## src/rtl/bcd_count_ctrl_if.sv

```systemverilog
// Control/status bundle for bcd_count_ctrl.
// The host drives the master side and bcd_count_ctrl connects to the slave side.
// Optional lap capture signals are present only when BCD_CTRL_LAP_EN is defined.
interface bcd_count_ctrl_if #(
  parameter int unsigned DIGITS = 4
);
  logic                  start;
  logic                  stop;
  logic                  clr;
  logic                  load;
  logic [4*DIGITS-1:0]   load_val;
  logic [4*DIGITS-1:0]   limit;
  logic [4*DIGITS-1:0]   count;
  logic                  running;
  logic                  done;
  logic                  wrap;
`ifdef BCD_CTRL_LAP_EN
  logic                  lap;
  logic [4*DIGITS-1:0]   lap_count;

  modport master (
    output start, stop, clr, load, load_val, limit, lap,
    input  count, running, done, wrap, lap_count
  );
  modport slave (
    input  start, stop, clr, load, load_val, limit, lap,
    output count, running, done, wrap, lap_count
  );
`else
  modport master (
    output start, stop, clr, load, load_val, limit,
    input  count, running, done, wrap
  );
  modport slave (
    input  start, stop, clr, load, load_val, limit,
    output count, running, done, wrap
  );
`endif
endinterface

```

## src/rtl/bcd_count_ctrl.sv

```systemverilog
// bcd_count_ctrl: sequencing controller for a cascade of DIGITS decade counters.
// It provides start/stop/clear/load control and a prescaled step with ripple carry.
// Counting stops when the count reaches a BCD terminal value.
// Optional feature: define BCD_CTRL_LAP_EN to add lap capture (lap / lap_count).
module bcd_count_ctrl #(
  parameter int unsigned DIGITS   = 4,
  parameter int unsigned PRESCALE = 10
) (
  input logic             clk,
  input logic             rst,
  bcd_count_ctrl_if.slave bus
);

  localparam int unsigned W  = 4 * DIGITS;
  localparam int unsigned PW = (PRESCALE > 1) ? $clog2(PRESCALE) : 1;
  localparam logic [PW-1:0] PMAX = PW'(PRESCALE - 1);

  typedef enum logic [1:0] {S_IDLE, S_RUN, S_PAUSE, S_DONE} state_t;

  state_t          state_q, state_d;
  logic [W-1:0]    count_q, count_d;
  logic [PW-1:0]   presc_q, presc_d;
  logic            running_q, done_q, wrap_q, wrap_d;
  logic [W-1:0]    inc_val, ld_san;
  logic            inc_all9;
`ifdef BCD_CTRL_LAP_EN
  logic [W-1:0]    lap_q, lap_d;
`endif

  // BCD increment with ripple carry, and the load value with out-of-range nibbles forced to 0
  always_comb begin
    inc_val  = count_q;
    inc_all9 = 1'b1;
    ld_san   = '0;
    for (int unsigned i = 0; i < DIGITS; i++) begin
      if (inc_all9) begin
        if (count_q[4*i +: 4] == 4'd9) begin
          inc_val[4*i +: 4] = 4'd0;
        end else begin
          inc_val[4*i +: 4] = count_q[4*i +: 4] + 4'd1;
          inc_all9          = 1'b0;
        end
      end
      ld_san[4*i +: 4] = (bus.load_val[4*i +: 4] > 4'd9) ? 4'd0 : bus.load_val[4*i +: 4];
    end
  end

  // Next state, count and prescaler; priority is clr > load > stop > start
  always_comb begin
    state_d = state_q;
    count_d = count_q;
    presc_d = presc_q;
    wrap_d  = 1'b0;
    if (bus.clr) begin
      state_d = S_IDLE;
      count_d = '0;
      presc_d = '0;
    end else begin
      case (state_q)
        S_IDLE, S_PAUSE: begin
          if (bus.load) begin
            count_d = ld_san;
            presc_d = '0;
          end else if (!bus.stop && bus.start) begin
            state_d = S_RUN;
          end
        end
        S_RUN: begin
          // load is ignored here; stop freezes the prescaler on the edge it is seen
          if (bus.stop) begin
            state_d = S_PAUSE;
          end else if (presc_q == PMAX) begin
            presc_d = '0;
            count_d = inc_val;
            wrap_d  = inc_all9;
            if (inc_val == bus.limit) state_d = S_DONE;
          end else begin
            presc_d = presc_q + PW'(1);
          end
        end
        S_DONE: begin
          if (bus.load) begin
            count_d = ld_san;
            presc_d = '0;
            state_d = S_IDLE;
          end
        end
        default: state_d = S_IDLE;
      endcase
    end
  end

`ifdef BCD_CTRL_LAP_EN
  // Lap capture takes the pre-step count; clr has priority
  always_comb begin
    lap_d = lap_q;
    if (bus.clr) begin
      lap_d = '0;
    end else if (bus.lap && (state_q == S_RUN || state_q == S_PAUSE)) begin
      lap_d = count_q;
    end
  end
`endif

  // State, count, prescaler and registered status outputs
  always_ff @(posedge clk or posedge rst) begin
    if (rst) begin
      state_q   <= S_IDLE;
      count_q   <= '0;
      presc_q   <= '0;
      running_q <= 1'b0;
      done_q    <= 1'b0;
      wrap_q    <= 1'b0;
`ifdef BCD_CTRL_LAP_EN
      lap_q     <= '0;
`endif
    end else begin
      state_q   <= state_d;
      count_q   <= count_d;
      presc_q   <= presc_d;
      running_q <= (state_d == S_RUN);
      done_q    <= (state_d == S_DONE);
      wrap_q    <= wrap_d;
`ifdef BCD_CTRL_LAP_EN
      lap_q     <= lap_d;
`endif
    end
  end

  assign bus.count   = count_q;
  assign bus.running = running_q;
  assign bus.done    = done_q;
  assign bus.wrap    = wrap_q;
`ifdef BCD_CTRL_LAP_EN
  assign bus.lap_count = lap_q;
`endif

endmodule

```

## src/flat_wrapper.sv

```systemverilog
// flat-port wrapper written by rule: the top's interface ports become plain ports
module bcd_count_ctrl_flat 
#(
  parameter int unsigned DIGITS   = 4,
  parameter int unsigned PRESCALE = 10
)
  (clk, rst, bus_start, bus_stop, bus_clr, bus_load, bus_load_val, bus_limit, bus_count, bus_running, bus_done, bus_wrap);
  bcd_count_ctrl_if #(.DIGITS(DIGITS)) bus_i ();
  input logic clk;
  input logic rst;
  input wire logic [$bits(bus_i.start)-1:0] bus_start;
  input wire logic [$bits(bus_i.stop)-1:0] bus_stop;
  input wire logic [$bits(bus_i.clr)-1:0] bus_clr;
  input wire logic [$bits(bus_i.load)-1:0] bus_load;
  input wire logic [$bits(bus_i.load_val)-1:0] bus_load_val;
  input wire logic [$bits(bus_i.limit)-1:0] bus_limit;
  output wire logic [$bits(bus_i.count)-1:0] bus_count;
  output wire logic [$bits(bus_i.running)-1:0] bus_running;
  output wire logic [$bits(bus_i.done)-1:0] bus_done;
  output wire logic [$bits(bus_i.wrap)-1:0] bus_wrap;
  assign bus_i.start = bus_start;
  assign bus_i.stop = bus_stop;
  assign bus_i.clr = bus_clr;
  assign bus_i.load = bus_load;
  assign bus_i.load_val = bus_load_val;
  assign bus_i.limit = bus_limit;
  assign bus_count = bus_i.count;
  assign bus_running = bus_i.running;
  assign bus_done = bus_i.done;
  assign bus_wrap = bus_i.wrap;
  bcd_count_ctrl #(.DIGITS(DIGITS), .PRESCALE(PRESCALE)) u_core (.clk(clk), .rst(rst), .bus(bus_i));
endmodule
```

## config.mk

```make
export PLATFORM = asap7
export DESIGN_NAME = bcd_count_ctrl_flat
export DESIGN_NICKNAME = d
export VERILOG_FILES = /design/src/rtl/bcd_count_ctrl_if.sv /design/src/rtl/bcd_count_ctrl.sv /design/src/flat_wrapper.sv
export SDC_FILE = /design/constraint.sdc
export NUM_CORES = 1
export LEC_CHECK = 0
export BUFFER_PORTS_ARGS = -buffer_cell BUFx2_ASAP7_75t_R
export CAP_MARGIN = 20
export CORE_ASPECT_RATIO = 1.1
export CORE_MARGIN = 1.2
export CORE_UTILIZATION = 35
export CORNER = TC
export DETAILED_ROUTE_END_ITERATION = 16
export GPL_TIMING_DRIVEN = 0
export PLACE_DENSITY = 0.6
export SLEW_MARGIN = 20
export SYNTH_ARGS = -nofsm -noshare
export SYNTH_HDL_FRONTEND = slang
export SYNTH_SLANG_ARGS = --single-unit
```

## constraint.sdc

```tcl
# times in ps, capacitances in fF
create_clock -name clk -period 740 [get_ports clk]
set_input_delay 0 -clock clk [delete_from_list [all_inputs] [get_ports clk]]
set_output_delay 0 -clock clk [all_outputs]
set_load 2 [all_outputs]
```

==> impl_metrics.tcl, run 1 <==
set metrics [dict create \
    outcome "finished, final reports clean" \
    maxCapViolCount 0 \
    rrSetupSlack_ps 320 \
    period_minus_slack_ps 420 \
    multi_input_area_sq_um 19.9 \
    drt_iter0_drc 111 \
    cp-start-kind "flip-flop" \
    gp_congestion 0.576 \
    clockRootBuffer "BUFx2" \
    grt_util_m2_pct 17.1 \
    io_pins 57 \
    fin_nets 416 \
    crit_required_ps 779 \
    synth_ff_type "DFFASRHQNx1" \
    p_leak_nw 32.1 \
    cts_resized 0 \
    post_dp_cell_area_sq_um 39.6 \
    clock_latency_ps 53 \
    power_mw 0.0861 \
    route.m3.wl_um 414 \
    cts_made_buffers 3 \
    portBuffers 56 \
    vdd_ir_drop_max_mv 0.752 \
    die_y_um 12.5 \
    endpoint_kind "flip-flop" \
    fill_cells 543 \
    syn2layout_area_growth_pct 30.7 \
    start_util_pct 36.5 \
    syn-instance-count 260 \
    clk_pin_slew_ps 49 \
    wl_um 885 \
    worstPathMaxFanout 10 \
    netlist_area_sq_um 32.4 \
    cts_sinks 25 \
    m3_usage_pct 15.1 \
    drt_first_pass_iters 4 \
    slew_violations 0 \
    post_synth.cell_area_avg_sq_um 0.125 \
    drive_gt1_share_pct 44.3 \
    synthArstFlopShare_pct 100 \
    grtUsageTotal_pct 7.42 \
    cts_buffer_depth 2 \
    m2Wirelength_um 354 \
    finalSetupViolations 0 \
    regToRegStartpoint "u_core.bus.count[4]" \
    slew_headroom_pct 30.3 \
    skew_ps 5.24 \
    grt_pass1_wl_um 1380 \
    cts_tree "built" \
    yosys_warnings 1 \
    grt_max_degree 26 \
    whs_ps 0.885 \
    grt-busiest-layer "M2" \
    globalRoutem4Util_pct 2.06 \
    fin_area_sq_um 42.4 \
    rr_worst_depth 9 \
    crit_arrival_ps 459 \
    yosysUniqueCellTypes 38 \
    cts_setup_buffers 0 \
    antenna-diode-count 0 \
    min_path_type "primary input to flip-flop" \
    power_density_mw_per_mm2 2030 \
    num_vias 3039 \
    drt-vias-per-instance 6.77 \
    critPathCapture "u_core.bus.done" \
    critical_path_class "flip-flop to flip-flop" \
    crit_start "u_core.bus.count[4]" \
    seq_area_frac_synth_pct 29.2 \
    fin_tns_setup_ps 0 \
    grt_setup_unrepaired "false" \
    register_area_sq_um 9.48 \
    core-area_sq_um 88.7 \
    num_rows 36 \
    die-area_sq_um 145 \
    finalHoldViolCount 0 \
    reg2reg_to "u_core.bus.done" \
    drc 0 \
    m4_length_um 89 \
    synth_seq_cells 25 \
    hpwl_um 668 \
    ant_nets 0 \
    die_w_um 11.6 \
    first_global_vias 2780 \
    h-tree-depth 1 \
    min_period_over_period_pct 56.7 \
    routedWlPerCell_um 1.97 \
    worst_slew_pin_slew_ps 223 \
    fmax_mhz 2380 \
    globalRouteOverflowTotal 0 \
]
==> final cells by class <==
type | instances | area share [%]
clock inverter | 1 | 0.207
clock buffer | 3 | 0.516
tap | 72 | 4.96
buffer | 13 | 2.48
multi-input combinational | 181 | 47.0
sequential | 25 | 22.4
timing repair buffer | 89 | 15.3
inverter | 40 | 4.61
tie | 25 | 2.58
==> layer usage <==
| metal | vias to the layer above | share of wire [%] |
|---|---|---|
| M7 | - | 0 |
| M6 | 0 | 0 |
| M5 | 0 | 2.9 |
| M4 | 30 | 10 |
| M3 | 215 | 47 |
| M2 | 1654 | 40 |
| M1 | 1140 | - |
==> power breakdown <==
part	switching [mW]	internal, mW
Sequential	0.00232	0.0266
Clock	0.0138	0.00493
Combinational	0.0191	0.0194
==> cell usage in the layout (no fill, tap or decap), types with 4 or more instances in the layout <==
cell           n
NOR2x1        11
INVx1         33
AND4x1         5
OA211x2        5
OR5x1          6
NAND2x1        6
AO32x1         7
AO22x1        10
DFFASRHQNx1   25
TIEHIx1       25
AND2x2         9
OR4x1         12
AO21x1        22
OAI21x1        7
OA21x2        12
INVx2          4
OR3x1         12
XNOR2x2       13
BUFx2        102
AND3x1        17
AND5x1         5
XOR2x2         9
==> how the worst min path moves through the flow <==
stage                    startpoint             endpoint  slack, ps  depth (start not counted)
CTS                 bus_load_val[0]  u_core.bus.count[0]        0.5                          6
floorplan                  bus_load    u_core.state_q[0]         18                          2
global placement           bus_stop    u_core.state_q[0]         43                          3
detailed placement         bus_stop    u_core.state_q[0]         45                          3
finish              bus_load_val[0]  u_core.bus.count[0]        0.9                          6
global route        bus_load_val[0]  u_core.bus.count[0]          1                          6
==> critical path, stage by stage (launching register included) <==
cell and delay (ps):
DFFASRHQNx1 91, INVx1 25, AND5x1 55, BUFx2 40, AND5x1 45, AO21x1 22
XOR2x2 28, OR5x1 49, OA21x2 34, NOR2x2 12
==> repair_timing <==
action | 4_1_cts | 5_1_grt
hold endpoints to repair | 30 | 0
hold buffers | 33 | 0
endpoints found under the setup margin | 0 | 0
==> state kept, by name (all words and copies together) (netlist names) <==
name                flops
u_core.bus.count       16
u_core.presc_q          4
u_core.state_q          2
u_core.bus.done         1
u_core.bus.running      1
u_core.bus.wrap         1
==> through the flow <==
stage / std cells / utilization [%] / worst slack (ps)
finish: 449 / 47.7 / 320
global route: 449 / 47.7 / 315
CTS: 449 / 47.7 / 324
detailed placement: 412 / 44.7 / 331
global placement: 412 / 44.7 / 330
floorplan: 284 / - / 356
==> cells in the mapped netlist, drive strengths merged (9+ instances only) <==
library cell	n	area, sq um
OR4	12	1.22
INV	40	1.95
XNOR2	15	2.43
AO22	10	1.31
AO21	22	1.92
XOR2	9	1.44
OR3	12	1.05
AND2	10	0.933
AND3	17	1.49
OA21	12	1.22
NOR2	12	1.11
DFFASRHQN	25	9.48
BUF	13	1.05
==> kinds of logic after synthesis <==
kind of cell / after synthesis / synth area share (%)
AND/OR/NAND/NOR: 87 / 25.7
AO/OA/AOI/OAI: 70 / 23.7
buffers and inverters: 53 / 9.27
flip-flops: 25 / 29.2
XOR/XNOR: 24 / 12.0
other: 1 / 0.135
(Power assumes the default switching activity.)
==> run 2, diff against run 1 <==
--- a/config.mk
+++ b/config.mk
@@ -13,7 +13,7 @@
 export CORNER = TC
 export DETAILED_ROUTE_END_ITERATION = 16
 export GPL_TIMING_DRIVEN = 0
-export PLACE_DENSITY = 0.6
+export PLACE_DENSITY = 0.62
 export SLEW_MARGIN = 20
 export SYNTH_ARGS = -nofsm -noshare
 export SYNTH_HDL_FRONTEND = slang
==> constraint.sdc (replaced) <==
# times in ps, capacitances in fF
create_clock -name clk -period 340 [get_ports clk]
set_input_delay 0 -clock clk [delete_from_list [all_inputs] [get_ports clk]]
set_output_delay 0 -clock clk [all_outputs]
set_load 2 [all_outputs]
==> run 2 against run 1 <==
The run now ends with negative hold slack, negative setup slack unresolved. Sequential cell count unchanged. Clock-buffer cell count unchanged. Core utilization increased by 3.3 points. First-iteration DRC count decreased by 46%. Largest power group unchanged. Sequential share of layout area decreased by 1.5 points. Highest routed layer unchanged. Fmax increased by 11%. Via count increased by 1.3%. Combinational power increased by 150%.
==> impl_metrics.tcl, run 2 (synthesis gave the netlist of run 1 again) <==
set metrics [dict create \
    fin_nets 444 \
    regToRegStartpoint "u_core.bus.count[0]" \
    whs_ps -0.348 \
    path_cells "BUFx6f, BUFx6f, OR5x2, OR4x1, OA211x2, XNOR2x1, OR5x1, OA21x2, NOR2x2" \
    crit_cells 9 \
    grt_setup_unrepaired "true" \
    mostFrequentLayoutCell "BUFx2" \
    start_util_pct 36.5 \
    worst_slew_pin_slew_ps 233 \
    min_period_over_period_pct 112 \
    vdd_ir_drop_max_mv 1.67 \
    period_minus_slack_ps 379 \
    cts_tree "built" \
    final_cell_mix "107 x BUFx2, 31 x INVx1, 25 x DFFASRHQNx1, 25 x TIEHIx1, 22 x AO21x1" \
    ant_nets 0 \
    clockRootBuffer "BUFx2" \
    critical_path_class "flip-flop to flip-flop" \
    rr_worst_depth 9 \
    cpPeakStageDelay_ps 70 \
    fin_tns_setup_ps -109 \
    fmax_mhz 2640 \
    wl_um 920 \
    skew_ps 6.11 \
    syn2layout_area_growth_pct 39.8 \
    slew_violations 0 \
    finalHoldViolCount 1 \
    routedWlPerCell_um 1.93 \
    outcome "finished with violations" \
    die_y_um 12.5 \
    fin_area_sq_um 45.3 \
    critPathTopFamily "simple AND/OR/NAND/NOR gates" \
    min_path_type "primary input to flip-flop" \
    finalSetupViolations 3 \
    power_density_mw_per_mm2 4420 \
    fin_ws_ps -39.4 \
    num_rows 36 \
    cts_sinks 25 \
    maxCapViolCount 0 \
    violations "negative hold slack, negative setup slack" \
    min_from "bus_load" \
    clk_pin_slew_ps 54 \
    io_pins 57 \
    grt_max_degree 26 \
    cp_num_buf_inv 2 \
    antenna-diode-count 0 \
    globalRouteOverflowTotal 0 \
    endpoint_kind "flip-flop" \
    slowest_stage "DFFASRHQNx1" \
    worstPathMaxFanout 7 \
    crit_arrival_ps 425 \
    layoutNonFillerInstCount 477 \
    slew_headroom_pct 27.1 \
    drive_gt1_share_pct 49.6 \
    cts_buffer_depth 2 \
    largest_reg_flops 16 \
    core-area_sq_um 88.7 \
    h-tree-depth 1 \
    crit_start "u_core.bus.count[0]" \
    drt-vias-per-instance 6.46 \
    portBuffers 56 \
    die-area_sq_um 145 \
    p_leak_nw 37.4 \
    hpwl_um 662 \
    place_ws_ps -45.0 \
    first_global_vias 2933 \
    gp_congestion 0.586 \
    hold_depth 5 \
    grt_pass1_wl_um 1420 \
    crit_required_ps 386 \
    grtUsageTotal_pct 7.60 \
    drt_iter0_drc 60 \
    crit_top_cell "BUFx6f" \
    die_w_um 11.6 \
    dp.cells 412 \
    cts_made_buffers 3 \
    num_vias 3080 \
    drt_first_pass_iters 4 \
    clock_latency_ps 56 \
    cp-start-kind "flip-flop" \
    final_util_pct 51.1 \
    power_mw 0.200 \
    drc 0 \
    post_dp_cell_area_sq_um 39.9 \
]
==> run 2: final cells by class <==
cell class | count | area (sq um)
Buffer | 13 | 1.18
Clock buffer | 3 | 0.219
Clock inverter | 1 | 0.117
Fill cell | 517 | 43.4
Inverter | 40 | 1.98
Multi-Input combinational cell | 181 | 20.1
Sequential cell | 25 | 9.48
Tap cell | 72 | 2.10
Tie cell | 25 | 1.09
Timing Repair Buffer | 117 | 9.00
==> run 2: what timing repair did <==
action                                  in CTS  in global routing
gates resized for setup                      4                  2
setup buffers                               15                  7
pin swaps                                    6                  5
hold buffers                                38                  1
endpoints found under the setup margin      13                 13
endpoints found under the hold margin       35                  1
==> run 2: final timing paths <==
kind | endpoint | slack [ps]
setup reg to reg | u_core.bus.done | -39
setup / recovery | u_core.bus.done | -39
max in group asynchronous | u_core.bus.count[4] | 286
hold / removal | u_core.presc_q[0] | -0.3
hold reg to reg | u_core.bus.count[12] | 70
min in group asynchronous | u_core.bus.count[14] | 12
==> run 2: routing by layer <==
metal / GRT usage (%) / routed length, um / up-vias
M1: - / - / 1195
M2: 17.2 / 365 / 1665
M3: 16.1 / 446 / 187
M4: 1.59 / 73 / 33
M5: 1.83 / 35 / 0
M6: 0 / 0 / 0
M7: 0 / 0 / -
==> run 2: worst register-to-register path, stage by stage, from the launching register on <==
cell and delay, ps:
DFFASRHQNx1 70, BUFx6f 24, BUFx6f 18, OR5x2 61, OR4x1 41, OA211x2 42
XNOR2x1 22, OR5x1 46, OA21x2 34, NOR2x2 11
==> run 2: power by group <==
group | switching [mW] | leakage, nW | internal, mW
Clock | 0.0328 | 0.358 | 0.0115
Combinational | 0.0452 | 33.3 | 0.0492
Sequential | 0.00384 | 3.71 | 0.0579
Total | 0.0818 | 37.4 | 0.119
==> run 3, diff against run 2 <==
--- a/config.mk
+++ b/config.mk
@@ -11,6 +11,7 @@
 export CORE_MARGIN = 1.2
 export CORE_UTILIZATION = 35
 export CORNER = TC
+export CTS_BUF_LIST = BUFx8_ASAP7_75t_R BUFx16f_ASAP7_75t_R
 export DETAILED_ROUTE_END_ITERATION = 16
 export GPL_TIMING_DRIVEN = 0
 export PLACE_DENSITY = 0.62
==> run 3 against run 2 <==
The run ends with negative setup slack unresolved. Global-route usage is 0.21 points lower. Clock-buffer cell count unchanged. Register-to-register slack better by 5 ps. Largest cell class unchanged. Sequential share of layout area grew 0.87 points. First-iteration DRC count down 3.3%. Critical endpoint unchanged. Largest power group unchanged. Non-clock buffer count fell by 30.
==> impl_metrics.tcl, run 3 (synthesis gave the netlist of run 1 again) <==
set metrics [dict create \
    outcome "finished with violations" \
    violations "negative setup slack" \
    finalHoldViolCount 0 \
    grtUsageTotal_pct 7.39 \
    largest_reg_flops 16 \
    io_pins 57 \
    crit_top_cell "BUFx6f" \
    fin_nets 414 \
    finalSetupViolations 3 \
    clock_latency_ps 48 \
    cts_tree "built" \
    rr_worst_depth 9 \
    endpoint_kind "flip-flop" \
    cts_buffer_depth 2 \
    slew_headroom_pct 81.3 \
    path_cells "BUFx6f, BUFx6f, OR5x2, OR4x1, AO22x2, XOR2x2, OR5x1, OA21x2, NOR2x2" \
    start_util_pct 36.5 \
    num_rows 36 \
    clk_pin_slew_ps 21 \
    routedWlPerCell_um 2.01 \
    crit_arrival_ps 407 \
    power_density_mw_per_mm2 4960 \
    fmax_mhz 2670 \
    m2Wirelength_um 355 \
    cts_sinks 25 \
    min_path_type "primary input to flip-flop" \
    post_dp_cell_area_sq_um 39.9 \
    reg2reg_to "u_core.bus.done" \
    critPathCapture "u_core.bus.done" \
    m4_length_um 85 \
    min_period_over_period_pct 110 \
    first_global_vias 2759 \
    regToRegStartpoint "u_core.bus.count[0]" \
    die_w_um 11.6 \
    final_cell_mix "79 x BUFx2, 30 x INVx1, 25 x DFFASRHQNx1, 25 x TIEHIx1, 22 x AO21x1" \
    route.m3.wl_um 423 \
    fin_ws_ps -34.2 \
    grt_max_degree 26 \
    wl_um 898 \
    slowest_stage "DFFASRHQNx1" \
    hpwl_um 662 \
    critical_path_class "flip-flop to flip-flop" \
    cpPeakStageDelay_ps 62 \
    worstPathMaxFanout 7 \
    ant_nets 0 \
    globalRouteOverflowTotal 0 \
    period_minus_slack_ps 374 \
    min_from "bus_load_val[12]" \
    p_leak_nw 35.2 \
    portBuffers 56 \
    dp.cells 412 \
    crit_start "u_core.bus.count[0]" \
    cp_num_buf_inv 2 \
    slew_violations 0 \
    crit_cells 9 \
    mostFrequentLayoutCell "BUFx2" \
    h-tree-depth 1 \
    grt_pass1_wl_um 1370 \
    grt_setup_unrepaired "true" \
    drt_iter0_drc 58 \
    critPathTopFamily "simple AND/OR/NAND/NOR gates" \
    fin_area_sq_um 43.5 \
    syn2layout_area_growth_pct 34.2 \
    core-area_sq_um 88.7 \
    skew_ps 3.04 \
    clockRootBuffer "BUFx8" \
    antenna-diode-count 0 \
    die_y_um 12.5 \
    vdd_ir_drop_max_mv 1.99 \
    maxCapViolCount 0 \
    worst_slew_pin_slew_ps 59.9 \
    cp-start-kind "flip-flop" \
    drc 0 \
    gp_congestion 0.586 \
    crit_required_ps 373 \
    num_vias 3018 \
    cts_made_buffers 3 \
    drt-vias-per-instance 6.75 \
    die-area_sq_um 145 \
    layoutNonFillerInstCount 447 \
    drt_first_pass_iters 4 \
    rrSetupSlack_ps -34 \
    drive_gt1_share_pct 45.9 \
]
run 3: cell count changes in the layout (fill, tap and decap cells not counted):
cell	before	now
BUFx2	107	79
BUFx3	20	14
BUFx8	0	3
AND2x2	9	8
AND2x4	1	2
BUFx6f	5	6
INVx1	31	30
INVx2	6	7
INVx3	1	0
INVx4	1	2
run 3: worst min-delay path, delay by kind of cell:
family	cells	cell delay, ps
buffers and inverters	1	16
AOI/OAI and AO/OA	4	50
run 3: worst min-delay path by stage:
stage | to | slack [ps] | cells after the start
after floorplan | u_core.presc_q[2] | 18 | 2
after global placement | u_core.state_q[0] | 44 | 3
after detailed placement | u_core.state_q[0] | 45 | 3
after CTS | u_core.bus.count[12] | 3 | 5
after global routing | u_core.bus.count[14] | 4 | 4
final | u_core.bus.count[12] | 4 | 5
run 3: per-layer routing:
metal | track usage, % | part of all wire [%] | vias to the layer above
M7 | 0 | 0 | -
M6 | 0 | 0 | 0
M5 | 1.71 | 3.7 | 0
M4 | 1.76 | 9.5 | 31
M3 | 15.3 | 47 | 221
M2 | 16.9 | 40 | 1630
M1 | - | - | 1136
run 3: report_power, final:
part	total (mW)	internal [mW]	switching (mW)	leakage (nW)
registers	0.0625	0.0584	0.00406	3.71
logic	0.0881	0.0446	0.0435	30.6
clock network	0.0653	0.0325	0.0328	0.870
run 3: layout make-up:
class	instances	area, sq um
inverter	40	2.01
clock inverter	1	0.117
fill	528	45.2
multi-input combinational	181	20.2
tap	72	2.10
tie	25	1.09
sequential	25	9.48
clock buffer	3	0.525
buffer	13	1.18
timing repair buffer	87	6.79
run 3: timing repair:
action                                  in CTS  in global routing
setup buffers                               14                  1
hold endpoints to repair                     8                  5
hold buffers                                10                  4
endpoints found under the setup margin      13                  3
pin swaps                                    5                  3
resized for setup                            6                  3
run 3: through the flow:
step	setup TNS, ps	hold slack [ps]	power (mW)	util, %	setup slack [ps]
final	-99.1	4.04	0.216	49.0	-34.2
after global routing	-110	3.50	0.224	49.0	-37.9
after CTS	-85.4	2.67	0.215	48.2	-29.7
after detailed placement	-175	45.0	0.142	45.0	-45.0
after global placement	-146	44.1	0.142	45.0	-45.0
after floorplan	-76.8	17.8	0.121	-	-27.1
